<file path="src/rtl/axi_4_pkg.sv">
// Shared AXI4 definitions for the master and slave controllers.
//   axi_4_master_states_e : burst sequencer states of the VLSU-facing master
//   axi_4_slave_states_e  : states of the companion slave controller
//   rlast_mismatch()      : flags disagreement between s_rlast and the beat count
package axi_4_pkg;

    typedef enum logic [2:0] {
        M_IDLE    = 3'd0,
        M_RD_ADDR = 3'd1,
        M_RD_DATA = 3'd2,
        M_WR      = 3'd3,
        M_WR_RESP = 3'd4
    } axi_4_master_states_e;

    typedef enum logic [1:0] {
        S_IDLE    = 2'd0,
        S_RD      = 2'd1,
        S_WR      = 2'd2,
        S_WR_RESP = 2'd3
    } axi_4_slave_states_e;

    // High when the slave's last-beat marker and our own beat count disagree.
    function automatic logic rlast_mismatch(input logic rlast, input logic is_last);
        return rlast ^ is_last;
    endfunction

endpackage

</file>
<file path="src/rtl/axi_4_beat_counter.sv">
// Beat counter for AXI4 bursts.
// Ports:
//   clk, reset       : clock, asynchronous active-low reset
//   clear            : return the beat index to 0 (wins over inc)
//   load, load_len   : latch the burst length (beats minus one)
//   inc              : advance one beat; saturates at the latched length
//   idx              : current beat index
//   is_last          : idx equals the latched length
module axi_4_beat_counter #(
    parameter int LEN_W = 8
) (
    input  logic             clk,
    input  logic             reset,
    input  logic             clear,
    input  logic             load,
    input  logic [LEN_W-1:0] load_len,
    input  logic             inc,
    output logic [LEN_W-1:0] idx,
    output logic             is_last
);

    logic [LEN_W-1:0] idx_r;
    logic [LEN_W-1:0] len_r;

    // Burst length latch and saturating beat index.
    always_ff @(posedge clk or negedge reset) begin
        if (!reset) begin
            idx_r <= {LEN_W{1'b0}};
            len_r <= {LEN_W{1'b0}};
        end else begin
            if (load) begin
                len_r <= load_len;
            end else begin
                len_r <= len_r;
            end
            if (clear) begin
                idx_r <= {LEN_W{1'b0}};
            end else if (inc && (idx_r != len_r)) begin
                idx_r <= idx_r + {{(LEN_W-1){1'b0}}, 1'b1};
            end else begin
                idx_r <= idx_r;
            end
        end
    end

    assign idx     = idx_r;
    assign is_last = (idx_r == len_r);

endmodule

</file>
<file path="src/rtl/axi_4_master_controller.sv">
// AXI4 burst master sequencing VLSU load/store requests onto AR/R and AW/W/B.
// Ports:
//   clk, reset                    : clock, asynchronous active-low reset
//   ld_req, st_req, burst_len     : VLSU requests (load has priority), beats minus one
//   m_arvalid/s_arready           : read address channel
//   s_rvalid/s_rlast/m_rready     : read data channel
//   m_awvalid/s_awready           : write address channel
//   m_wvalid/s_wready/m_wlast     : write data channel
//   s_bvalid/m_bready             : write response channel
//   beat_idx                      : current beat for VLSU data select
//   rd_beat, wr_beat              : pulse on each R / W handshake
//   ld_done, st_done              : completion pulse, cycle after the final handshake
//   rlast_err                     : s_rlast disagreed with the beat count
//   busy                          : controller not idle
module axi_4_master_controller
    import axi_4_pkg::*;
#(
    parameter int LEN_W = 8
) (
    input  logic             clk,
    input  logic             reset,
    input  logic             ld_req,
    input  logic             st_req,
    input  logic [LEN_W-1:0] burst_len,
    output logic             m_arvalid,
    input  logic             s_arready,
    input  logic             s_rvalid,
    input  logic             s_rlast,
    output logic             m_rready,
    output logic             m_awvalid,
    input  logic             s_awready,
    output logic             m_wvalid,
    input  logic             s_wready,
    output logic             m_wlast,
    input  logic             s_bvalid,
    output logic             m_bready,
    output logic [LEN_W-1:0] beat_idx,
    output logic             rd_beat,
    output logic             wr_beat,
    output logic             ld_done,
    output logic             st_done,
    output logic             rlast_err,
    output logic             busy
);

    axi_4_master_states_e state_r, next_state_s;

    logic aw_done_r, w_done_r;
    logic ld_done_r, st_done_r;
    logic aw_done_set_s, w_done_set_s;
    logic ld_done_set_s, st_done_set_s;
    logic cnt_clear_s, cnt_inc_s, len_load_s, cnt_last_s;

    axi_4_beat_counter #(.LEN_W(LEN_W)) u_beat_counter (
        .clk      (clk),
        .reset    (reset),
        .clear    (cnt_clear_s),
        .load     (len_load_s),
        .load_len (burst_len),
        .inc      (cnt_inc_s),
        .idx      (beat_idx),
        .is_last  (cnt_last_s)
    );

    // State register.
    always_ff @(posedge clk or negedge reset) begin
        if (!reset) begin
            state_r <= M_IDLE;
        end else begin
            state_r <= next_state_s;
        end
    end

    // Write-channel progress flags; only meaningful while in M_WR.
    always_ff @(posedge clk or negedge reset) begin
        if (!reset) begin
            aw_done_r <= 1'b0;
            w_done_r  <= 1'b0;
        end else if (state_r == M_WR) begin
            aw_done_r <= aw_done_r | aw_done_set_s;
            w_done_r  <= w_done_r | w_done_set_s;
        end else begin
            aw_done_r <= 1'b0;
            w_done_r  <= 1'b0;
        end
    end

    // Completion pulses, delayed one cycle after the terminating handshake.
    always_ff @(posedge clk or negedge reset) begin
        if (!reset) begin
            ld_done_r <= 1'b0;
            st_done_r <= 1'b0;
        end else begin
            ld_done_r <= ld_done_set_s;
            st_done_r <= st_done_set_s;
        end
    end

    // Next-state and channel control decode.
    always_comb begin
        next_state_s  = state_r;
        m_arvalid     = 1'b0;
        m_rready      = 1'b0;
        m_awvalid     = 1'b0;
        m_wvalid      = 1'b0;
        m_wlast       = 1'b0;
        m_bready      = 1'b0;
        rd_beat       = 1'b0;
        wr_beat       = 1'b0;
        rlast_err     = 1'b0;
        cnt_clear_s   = 1'b0;
        cnt_inc_s     = 1'b0;
        len_load_s    = 1'b0;
        aw_done_set_s = 1'b0;
        w_done_set_s  = 1'b0;
        ld_done_set_s = 1'b0;
        st_done_set_s = 1'b0;
        case (state_r)
            M_IDLE: begin
                cnt_clear_s = 1'b1;
                if (ld_req) begin
                    len_load_s   = 1'b1;
                    next_state_s = M_RD_ADDR;
                end else if (st_req) begin
                    len_load_s   = 1'b1;
                    next_state_s = M_WR;
                end else begin
                    next_state_s = M_IDLE;
                end
            end
            M_RD_ADDR: begin
                m_arvalid = 1'b1;
                if (s_arready) begin
                    next_state_s = M_RD_DATA;
                end else begin
                    next_state_s = M_RD_ADDR;
                end
            end
            M_RD_DATA: begin
                m_rready = 1'b1;
                if (s_rvalid) begin
                    rd_beat   = 1'b1;
                    rlast_err = rlast_mismatch(s_rlast, cnt_last_s);
                    // The slave's rlast ends the burst even if the count disagrees.
                    if (s_rlast) begin
                        cnt_clear_s   = 1'b1;
                        ld_done_set_s = 1'b1;
                        next_state_s  = M_IDLE;
                    end else begin
                        cnt_inc_s    = 1'b1;
                        next_state_s = M_RD_DATA;
                    end
                end else begin
                    next_state_s = M_RD_DATA;
                end
            end
            M_WR: begin
                m_awvalid     = ~aw_done_r;
                m_wvalid      = ~w_done_r;
                m_wlast       = ~w_done_r & cnt_last_s;
                aw_done_set_s = ~aw_done_r & s_awready;
                if (!w_done_r && s_wready) begin
                    wr_beat      = 1'b1;
                    cnt_inc_s    = 1'b1;
                    w_done_set_s = cnt_last_s;
                end else begin
                    w_done_set_s = 1'b0;
                end
                // AW and the last W may finish in either order or together.
                if ((aw_done_r || aw_done_set_s) && (w_done_r || w_done_set_s)) begin
                    next_state_s = M_WR_RESP;
                end else begin
                    next_state_s = M_WR;
                end
            end
            M_WR_RESP: begin
                m_bready = 1'b1;
                if (s_bvalid) begin
                    cnt_clear_s   = 1'b1;
                    st_done_set_s = 1'b1;
                    next_state_s  = M_IDLE;
                end else begin
                    next_state_s = M_WR_RESP;
                end
            end
            default: begin
                next_state_s = M_IDLE;
            end
        endcase
    end

    assign ld_done = ld_done_r;
    assign st_done = st_done_r;
    assign busy    = (state_r != M_IDLE);

endmodule

</file>
<file path="config.mk">
export PLATFORM = ihp-sg13g2
export DESIGN_NAME = axi_4_master_controller
export DESIGN_NICKNAME = d
export VERILOG_FILES = /design/src/rtl/axi_4_pkg.sv /design/src/rtl/axi_4_beat_counter.sv /design/src/rtl/axi_4_master_controller.sv
export SDC_FILE = /design/constraint.sdc
export NUM_CORES = 1
export LEC_CHECK = 0
export ABC_AREA = 1
export BUFFER_PORTS_ARGS = -buffer_cell sg13g2_buf_4
export CORE_MARGIN = 20
export CORE_UTILIZATION = 53
export DETAILED_ROUTE_END_ITERATION = 10
export HOLD_SLACK_MARGIN = 0.08
export PLACE_DENSITY = 0.8
export SYNTH_ARGS = -nofsm -noshare
export SYNTH_HDL_FRONTEND = slang
export SYNTH_SLANG_ARGS = --single-unit
</file>
<file path="constraint.sdc">
create_clock -name clk -period 1.25 [get_ports clk]
set_input_delay 0.1875 -clock clk [delete_from_list [all_inputs] [get_ports clk]]
set_output_delay 0.1875 -clock clk [all_outputs]
set_load 0.1 [all_outputs]
</file>
==> results_dict.tcl, run 1 <==
set metrics [dict create \
    run_status "finished, final reports clean" \
    synthesis.nets 160 \
    yosysWarnings 1 \
    rows 16 \
    finalWirelength_mm 5.086 \
    grtUsageTotal 0.06210 \
    final.setup.tns_ns 0 \
    seqPwrFrac 0.434 \
    final_common_cell "sg13g2_buf_4" \
    synthDominantCellAreaShare 0.4894 \
    pwr-share-comb 0.488 \
    routedWlPerCell_um 23.33 \
    grt_max_degree 9 \
    period_share 0.9920 \
    design_area_um2 3221 \
    drt_antenna_net_count 0 \
    worst-slew-pin-transition_ns 0.2201 \
    cts.root.buffer_cell "sg13g2_buf_2" \
    cts-htree-levels 2 \
    crit_type "flop to output pin" \
    post-route-drc-count 0 \
    final_layout_size_suffix_gt1_frac 0.3899 \
    avgSynthCellArea_um2 16.21 \
    synth_top_cell_by_area "sg13g2_dfrbpq_1" \
    grt.metal4_usage 0 \
    holdBufCountCts 0 \
    post_drt_via_cell_ratio 5.500 \
    worstSetupStartpointType "flop" \
    most_instantiated_flip_flop_cell_in_the_synthesis_netlist "sg13g2_dfrbpq_1" \
    max_cap_viol_count 0 \
    first_global_vias 1102 \
    grt_antenna_before_repair 0 \
    static-leakage-power_nw 75.69 \
    vdd_drop_max_mv 18.30 \
    hold_path.class "input port to flop" \
    detailed_place.area_um2 2916 \
    route.vias.total 1199 \
    grt_overflow 0 \
    clk_sinks 23 \
    grt_busiest_layer "Metal2" \
    fp.dieW_um 105.9 \
    first_pass_iters 4 \
    die_h_um 105.9 \
    global_route.usage.metal3 0.09355 \
    relSlewSlack 0.9122 \
    fp.dieArea_um2 11220 \
    power.density_nw_per_um2 1035 \
    synth_cell_type_count 27 \
    drv_fanout 0 \
    fp.coreArea_um2 3948 \
    global_route_wire_length_before_repair_mm 7.264 \
    finalCriticalPeriod_ns 1.240 \
    antennaDiodeCount 0 \
    share_clk_of_total_power 0.078 \
    worst-path-max-fanout 5 \
    worst-endpoint-required_ns 1.06 \
    p_int_mw 2.039 \
    report.final.setup_viol 0 \
    clock_buffer_depth 2 \
    port_buffers 37 \
    cts_made_buffers 5 \
    hold_violations 0 \
    synthCells 142 \
    gp_congestion 0.5088 \
    synth.ff_latch_count 23 \
    ff2ff_setup_slack_ns 0.04 \
    path_clk_slew_ns 0.07 \
    unrepaired_setup_endpoints_after_global_routing "yes" \
    dp.final_hpwl_mm 3.685 \
    sw_frac_of_total 0.3881 \
    dr.first_iter.drc_count 105 \
    use_metal2 0.1641 \
    clkLatencyLatePin_ns 0.20 \
    fin_nets 235 \
    well_tap_count 0 \
    crit_path_end_kind "output pin" \
    final.setup_skew_ns 0.01224 \
    fmax_mhz 806.4 \
    worst_ep_arrival_time_ns 1.05 \
    switching_power_mw 1.293 \
    ys_seq_area_frac 0.4894 \
    post_synth_main_area_contributors "sg13g2_dfrbpq_1, sg13g2_nand2_1, sg13g2_xnor2_1" \
    areaGrowthSynthToFinish_pct 39.87 \
    timing.final.max_slew_violations 0 \
    top_ports 38 \
    cts_tree "done" \
    post_synth_instance_area_um2 2302 \
    initial_core_utilization 0.5832 \
    layout_common_cells "sg13g2_buf_4, sg13g2_buf_1, sg13g2_nand2_1, sg13g2_dfrbpq_2, sg13g2_nand3_1" \
]
## final timing paths
path / to / cells after the start / start
min reg2reg: u_beat_counter.len_r[5] / 1 / u_beat_counter.len_r[5]
min: st_done / 2 / s_bvalid
min in group asynchronous: u_beat_counter.len_r[3] / 1 / reset
max in group asynchronous: aw_done_r / 3 / reset
max: rlast_err / 7 / u_beat_counter.idx[6]
max reg2reg: u_beat_counter.idx[3] / 10 / u_beat_counter.idx[6]
## per-stage QoR
step	total power, mW	worst slack (ns)	instances	utilization	hold slack (ns)
finish	3.333	0.009967	218	0.8157	0.1359
global route	3.496	-0.08184	218	0.8157	0.1155
CTS	3.231	0.002716	204	0.7790	0.1303
detailed placement	2.943	0.1203	185	0.7385	0.3196
global placement	2.912	0.1675	185	0.7385	0.3169
floorplan	2.551	-0.5657	142	-	0.2760
## Yosys cell counts (all sizes together) (2+ instances only)
master	number
xnor2	11
nand2	33
dfrbpq	23
nor2b	2
o21ai	4
nor2	11
and2	5
nand3	14
nand2b	4
buf	2
inv	10
a21oi	5
mux2	8
nor3	4
## registers in the layout (all words and copies together), names as in the netlist
signal	cells
ld_done	1
state_r	3
w_done_r	1
u_beat_counter.len_r	8
st_done	1
u_beat_counter.idx	8
aw_done_r	1
## cell type report
type	count	area (um^2)
fillers	144	727.6
multi-input cells	107	1109
clock buffers	7	59.88
clock inverters	1	5.443
inverters	10	65.32
repair buffers	70	820.1
flip-flops and latches	23	1161
## power by group through the flow
stage | clock network (mW) | registers, mW | logic, mW
after floorplan | 0 | 1.60 | 0.950
after global placement | 0 | 1.47 | 1.44
after detailed placement | 0 | 1.48 | 1.46
after CTS | 0.265 | 1.44 | 1.53
after global routing | 0.299 | 1.46 | 1.74
final | 0.261 | 1.45 | 1.63
## critical path, stage by stage, from the launching register on
cell	delay, ns
sg13g2_dfrbpq_2	0.22
sg13g2_xnor2_1	0.10
sg13g2_nand2_2	0.08
sg13g2_nor2_2	0.08
sg13g2_nand2_2	0.07
sg13g2_buf_2	0.09
sg13g2_a21oi_2	0.08
sg13g2_buf_8	0.13
## cell families (layout without fill, tap and decap cells)
group	after synthesis	count (layout)	share of synthesized area
flip-flops	23	23	0.4894
XOR/XNOR	12	12	0.07565
AO/OA/AOI/OAI	10	10	0.04413
multiplexers	8	8	0.06304
AND/OR/NAND/NOR	77	77	0.2924
buffers and inverters	12	88	0.03546
## timing repair
action / in CTS / in global routing
endpoints found under the hold margin: 0 / 0
setup buffers: 11 / 14
pin swaps: 2 / 11
setup endpoints to repair: 2 / 11
resized for setup: 3 / 12
## metal layers
metal   vias up  wire length (um)
Metal3       50              2092
Metal5        -                 0
Metal1      637                 -
Metal4        0               269
Metal2      512              2724
(Power assumes the default switching activity.)
==> inputs of run 2 (changes only) <==
- CORE_UTILIZATION: 53 -> 44
- PLACE_DENSITY: 0.8 -> 0.68
==> run 2 against run 1 <==
  * Power increased by 0.35%
  * Non-clock buffer count decreased by 7
  * Cell count decreased by 3.7%
==> results_dict.tcl, run 2 (synthesized netlist as in run 1, its figures left out) <==
set metrics [dict create \
    run_status "finished, final reports clean" \
    clock_buffer_depth 2 \
    dp.final_hpwl_mm 3.632 \
    grt_max_degree 9 \
    areaGrowthSynthToFinish_pct 37.75 \
    first_pass_iters 4 \
    grtUsageTotal 0.05398 \
    relSlewSlack 0.9106 \
    finalHoldWorstSlack_ns 0.1553 \
    worst_ep_arrival_time_ns 1.02 \
    clk_sinks 23 \
    pwr-share-comb 0.474 \
    worst-path-max-fanout 4 \
    port_buffers 37 \
    finish.cell_count_without_fillers 210 \
    layout_common_cells "sg13g2_buf_4, sg13g2_nand2_1, sg13g2_buf_1, sg13g2_dfrbpq_2, sg13g2_nand3_1" \
    fp.coreArea_um2 4899 \
    worst-slew-pin-transition_ns 0.2243 \
    share_clk_of_total_power 0.095 \
    crit_type "flop to output pin" \
    p_int_mw 2.066 \
    final_layout_size_suffix_gt1_frac 0.3762 \
    hold_violations 0 \
    routedWlPerCell_um 22.90 \
    sw_frac_of_total 0.3822 \
    fp.dieArea_um2 12620 \
    critPathTopFamily "flip-flops" \
    static-leakage-power_nw 129.1 \
    fp.dieW_um 112.3 \
    fin_nets 228 \
    cts_tree "done" \
    critical_path.max_stage_delay_ns 0.21 \
    fmax_mhz 828.7 \
    die_h_um 112.3 \
    metal3_wl_mm 1.954 \
    grt_antenna_before_repair 0 \
    route.vias.total 1119 \
    seqPwrFrac 0.431 \
    finalWirelength_mm 4.810 \
    timing.final.max_slew_violations 0 \
    switching_power_mw 1.278 \
    power.density_nw_per_um2 1055 \
    path_clk_slew_ns 0.04 \
    cts-htree-levels 2 \
    post_drt_via_cell_ratio 5.329 \
    worstSetupStartpointType "flop" \
    hold_path.class "input port to flop" \
    clkLatencyLatePin_ns 0.19 \
    crit_path_end_kind "output pin" \
    timing.critical_path.slowest_stage_cell "sg13g2_dfrbpq_2" \
    cts_made_buffers 5 \
    max_cap_viol_count 0 \
    rows 18 \
    gp_congestion 0.5137 \
    worst_slack_ns 0.04326 \
    unrepaired_setup_endpoints_after_global_routing "yes" \
    critical_path.cell_chain "xnor2_1, nand2_2, nor2_2, nand2_2, o21ai_1, a21oi_2, buf_8" \
    crit_path_frequent_cell "sg13g2_nand2_2" \
    final.setup_skew_ns 0.004252 \
    top_ports 38 \
    worst-endpoint-required_ns 1.06 \
    post-route-drc-count 0 \
    finalCriticalPeriod_ns 1.207 \
    drv_fanout 0 \
    first_global_vias 1146 \
    grt_overflow 0 \
    dp_worst_setup_slack_ns 0.1023 \
    vdd_drop_max_mv 9.460 \
    metal4WireLength_um 28 \
    initial_core_utilization 0.4700 \
    global_route_wire_length_before_repair_mm 7.372 \
    critPathBufInv 1 \
    routed_length_on_metal2_mm 2.826 \
    report.final.setup_viol 0 \
    antennaDiodeCount 0 \
    cts.root.buffer_cell "sg13g2_buf_4" \
    final_common_cell "sg13g2_buf_4" \
    drt_antenna_net_count 0 \
    period_share 0.9654 \
    well_tap_count 0 \
    dp_cells 186 \
    dr.first_iter.drc_count 54 \
]
## run 2: changes by cell type in the layout (fill, tap and decap cells not counted), sizes merged
cell / delta
buf: -8
## run 2: power by group through the flow
stage,registers (mW),clock network [mW],logic (mW)
2_1_floorplan,1.60,0,0.950
3_3_place_gp,1.47,0,1.49
3_5_place_dp,1.47,0,1.49
4_1_cts,1.43,0.326,1.57
5_1_grt,1.46,0.353,1.69
6_report,1.44,0.319,1.58
## run 2: worst paths after layout
path                                          from                 endpoint  slack, ns  depth (start not counted)
hold reg to reg            u_beat_counter.len_r[0]  u_beat_counter.len_r[0]       0.33                          1
max in group asynchronous                    reset               state_r[0]       0.78                          2
setup reg to reg             u_beat_counter.idx[0]    u_beat_counter.idx[6]       0.05                          8
setup / recovery             u_beat_counter.idx[4]                rlast_err       0.04                          7
hold / removal                             s_rlast                  ld_done       0.16                          3
min in group asynchronous                    reset  u_beat_counter.len_r[3]       0.19                          1
## run 2: what timing repair did
action                                 CTS  global route
endpoints found under the hold margin    0             0
resized for setup                        2             6
hold buffers                             0             0
pin swaps                                2            10
setup buffers                            8             9
setup endpoints to repair                2             4
## run 2: routing by layer
layer   global-route usage  up-vias  part of all wire
Metal1                   -      616                 -
Metal2              0.1424      495              0.59
Metal4                   0        0            0.0058
Metal3             0.08165        8              0.41
Metal5                   0        -                 0
## run 2: worst min-delay path: stages
cell and delay, ns:
sg13g2_buf_4 0.06, sg13g2_nand2_2 0.04, sg13g2_inv_1 0.03
## run 2: through the flow
step	instance area [um^2]	util	setup TNS, ns	power [mW]
after global routing	3172	0.6474	-0.09114	3.500
final	3172	0.6474	0	3.345
after global placement	2925	0.5970	0	2.952
after detailed placement	2925	0.5970	0	2.961
after floorplan	2335	-	-5.622	2.551
after CTS	3088	0.6304	0	3.321
## run 2: cell type report
| cell class | count | area (um^2) |
|---|---|---|
| Clock buffer | 6 | 79.83 |
| Multi-Input combinational cell | 107 | 1112 |
| Clock inverter | 1 | 5.443 |
| Timing Repair Buffer | 63 | 754.8 |
| Fill cell | 263 | 1727 |
| Inverter | 10 | 65.32 |
| Sequential cell | 23 | 1154 |
==> inputs of run 3 (changes only) <==
- SETUP_SLACK_MARGIN: not set -> 0.05
==> run 3 against run 2 <==
  * First-iteration DRC count up 44%
  * Combinational power barely moved
  * Global-route usage is essentially flat
==> results_dict.tcl, run 3 (synthesized netlist as in run 1, its figures left out) <==
set metrics [dict create \
    final.setup.tns_ns 0 \
    hold_violations 0 \
    global_route_wire_length_before_repair_mm 7.120 \
    critPathTopFamily "simple AND/OR/NAND/NOR gates" \
    power_mw 3.354 \
    worstSetupStartpointType "flop" \
    rows 18 \
    detailed_place.area_um2 2921 \
    ff_latch_area_um2 1156 \
    fp.dieW_um 112.3 \
    post-route-drc-count 0 \
    timing.critical_path.slowest_stage_cell "sg13g2_dfrbpq_2" \
    grtUsageTotal 0.05414 \
    multi_input_comb_area_um2 1112 \
    holdBufCountCts 0 \
    postLayoutCoreUtil 0.6478 \
    unrepaired_setup_endpoints_after_global_routing "yes" \
    grt_max_degree 9 \
    metal4WireLength_um 92 \
    path_clk_slew_ns 0.05 \
    areaGrowthSynthToFinish_pct 37.83 \
    route.vias.total 1104 \
    finalCriticalPeriod_ns 1.207 \
    critical_path.max_stage_delay_ns 0.20 \
    cts_made_buffers 5 \
    dp.final_hpwl_mm 3.649 \
    worst-endpoint-required_ns 1.06 \
    first_pass_iters 4 \
    layout_common_cells "sg13g2_buf_4, sg13g2_nand2_1, sg13g2_buf_1, sg13g2_dfrbpq_2, sg13g2_nand3_1" \
    antennaDiodeCount 0 \
    post_drt_via_cell_ratio 5.333 \
    finalWirelength_mm 4.658 \
    routedWlPerCell_um 22.50 \
    cts.root.buffer_cell "sg13g2_buf_4" \
    crit_path_end_kind "output pin" \
    fmax_mhz 828.5 \
    metal3_wl_mm 1.939 \
    well_tap_count 0 \
    vdd_drop_max_mv 34.78 \
    report.final.setup_viol 0 \
    cts_tree "done" \
    final_layout_size_suffix_gt1_frac 0.4106 \
    initial_core_utilization 0.4700 \
    cp_num_cells 7 \
    relSlewSlack 0.9099 \
    finalHoldWorstSlack_ns 0.1533 \
    worst_slack_ns 0.04293 \
    run_status "finished, final reports clean" \
    holdPathStages 2 \
    gp_congestion 0.5027 \
    drt_antenna_net_count 0 \
    crit_type "flop to output pin" \
    die_h_um 112.3 \
    top_ports 38 \
    power.density_nw_per_um2 1057 \
    first_global_vias 1068 \
    finish.cell_count_without_fillers 207 \
    drv_fanout 0 \
    port_buffers 37 \
    worst-slew-pin-transition_ns 0.2259 \
    final_common_cell "sg13g2_buf_4" \
    dr.first_iter.drc_count 78 \
    critPathBufInv 2 \
    dp_worst_setup_slack_ns 0.1328 \
    design_area_um2 3173 \
    timing.final.max_slew_violations 0 \
    cts-htree-levels 2 \
    fp.coreArea_um2 4899 \
    critical_path.cell_chain "xnor2_1, nand2_2, nor2_2, nand2_2, buf_1, a21oi_2, buf_8" \
    final.setup_skew_ns 0.005835 \
    worst-r2r-cell-count 10 \
    max_cap_viol_count 0 \
    static-leakage-power_nw 130.6 \
    clock_buffer_depth 2 \
    fin_nets 225 \
    worst-path-max-fanout 4 \
    period_share 0.9657 \
    dp_cells 185 \
    crit_path_frequent_cell "sg13g2_nand2_2" \
    routed_length_on_metal2_mm 2.593 \
    hold_path.class "input port to flop" \
    worst_ep_arrival_time_ns 1.02 \
    clkLatencyLatePin_ns 0.19 \
    grt_antenna_before_repair 0 \
    layout.filler_cells 253 \
    fp.dieArea_um2 12620 \
    clk_sinks 23 \
    grt_overflow 0 \
]
-- run 3: area by class of cell --
| class | instances | area share |
|---|---|---|
| Sequential cell | 23 | 0.3642 |
| Clock inverter | 1 | 0.001715 |
| Multi-Input combinational cell | 107 | 0.3505 |
| Clock buffer | 6 | 0.02516 |
| Timing Repair Buffer | 60 | 0.2378 |
| Inverter | 10 | 0.02058 |
-- run 3: final timing paths --
check | start | slack (ns) | end
worst max-delay path | u_beat_counter.idx[4] | 0.04 | rlast_err
worst min-delay path | s_bvalid | 0.15 | st_done
worst max register to register | state_r[1] | 0.13 | u_beat_counter.idx[6]
worst min register to register | u_beat_counter.len_r[3] | 0.33 | u_beat_counter.len_r[3]
max in group asynchronous | reset | 0.76 | u_beat_counter.idx[2]
min in group asynchronous | reset | 0.19 | w_done_r
-- run 3: timing repair --
| item | 4_1_cts | 5_1_grt |
|---|---|---|
| resized for setup | 8 | 7 |
| setup buffers | 12 | 3 |
| endpoints found under the setup margin | 2 | 11 |
| pin swaps | 4 | 5 |
| cloned | 0 | 0 |
-- run 3: power by group --
group,total [mW],internal [mW],switching [mW]
sequential,1.45,1.34,0.108
combinational,1.59,0.593,0.995
clock,0.317,0.159,0.158
total,3.35,2.09,1.26
-- run 3: routing by layer --
metal / part of all wire / GRT usage
Metal2: 0.56 / 0.1424
Metal3: 0.42 / 0.08223
Metal4: 0.020 / 0
Metal5: 0.0069 / 0
-- run 3: worst reg2reg max path, stage delays in order, from the launching register on --
cell and delay, ns:
sg13g2_dfrbpq_2 0.22, sg13g2_inv_4 0.03, sg13g2_nor3_2 0.12, sg13g2_and2_2 0.16
sg13g2_nand2_2 0.07, sg13g2_nand2_2 0.05, sg13g2_buf_2 0.13, sg13g2_nor2_1 0.06
sg13g2_nand2_1 0.03, sg13g2_nand2b_1 0.07, sg13g2_nand2_1 0.06
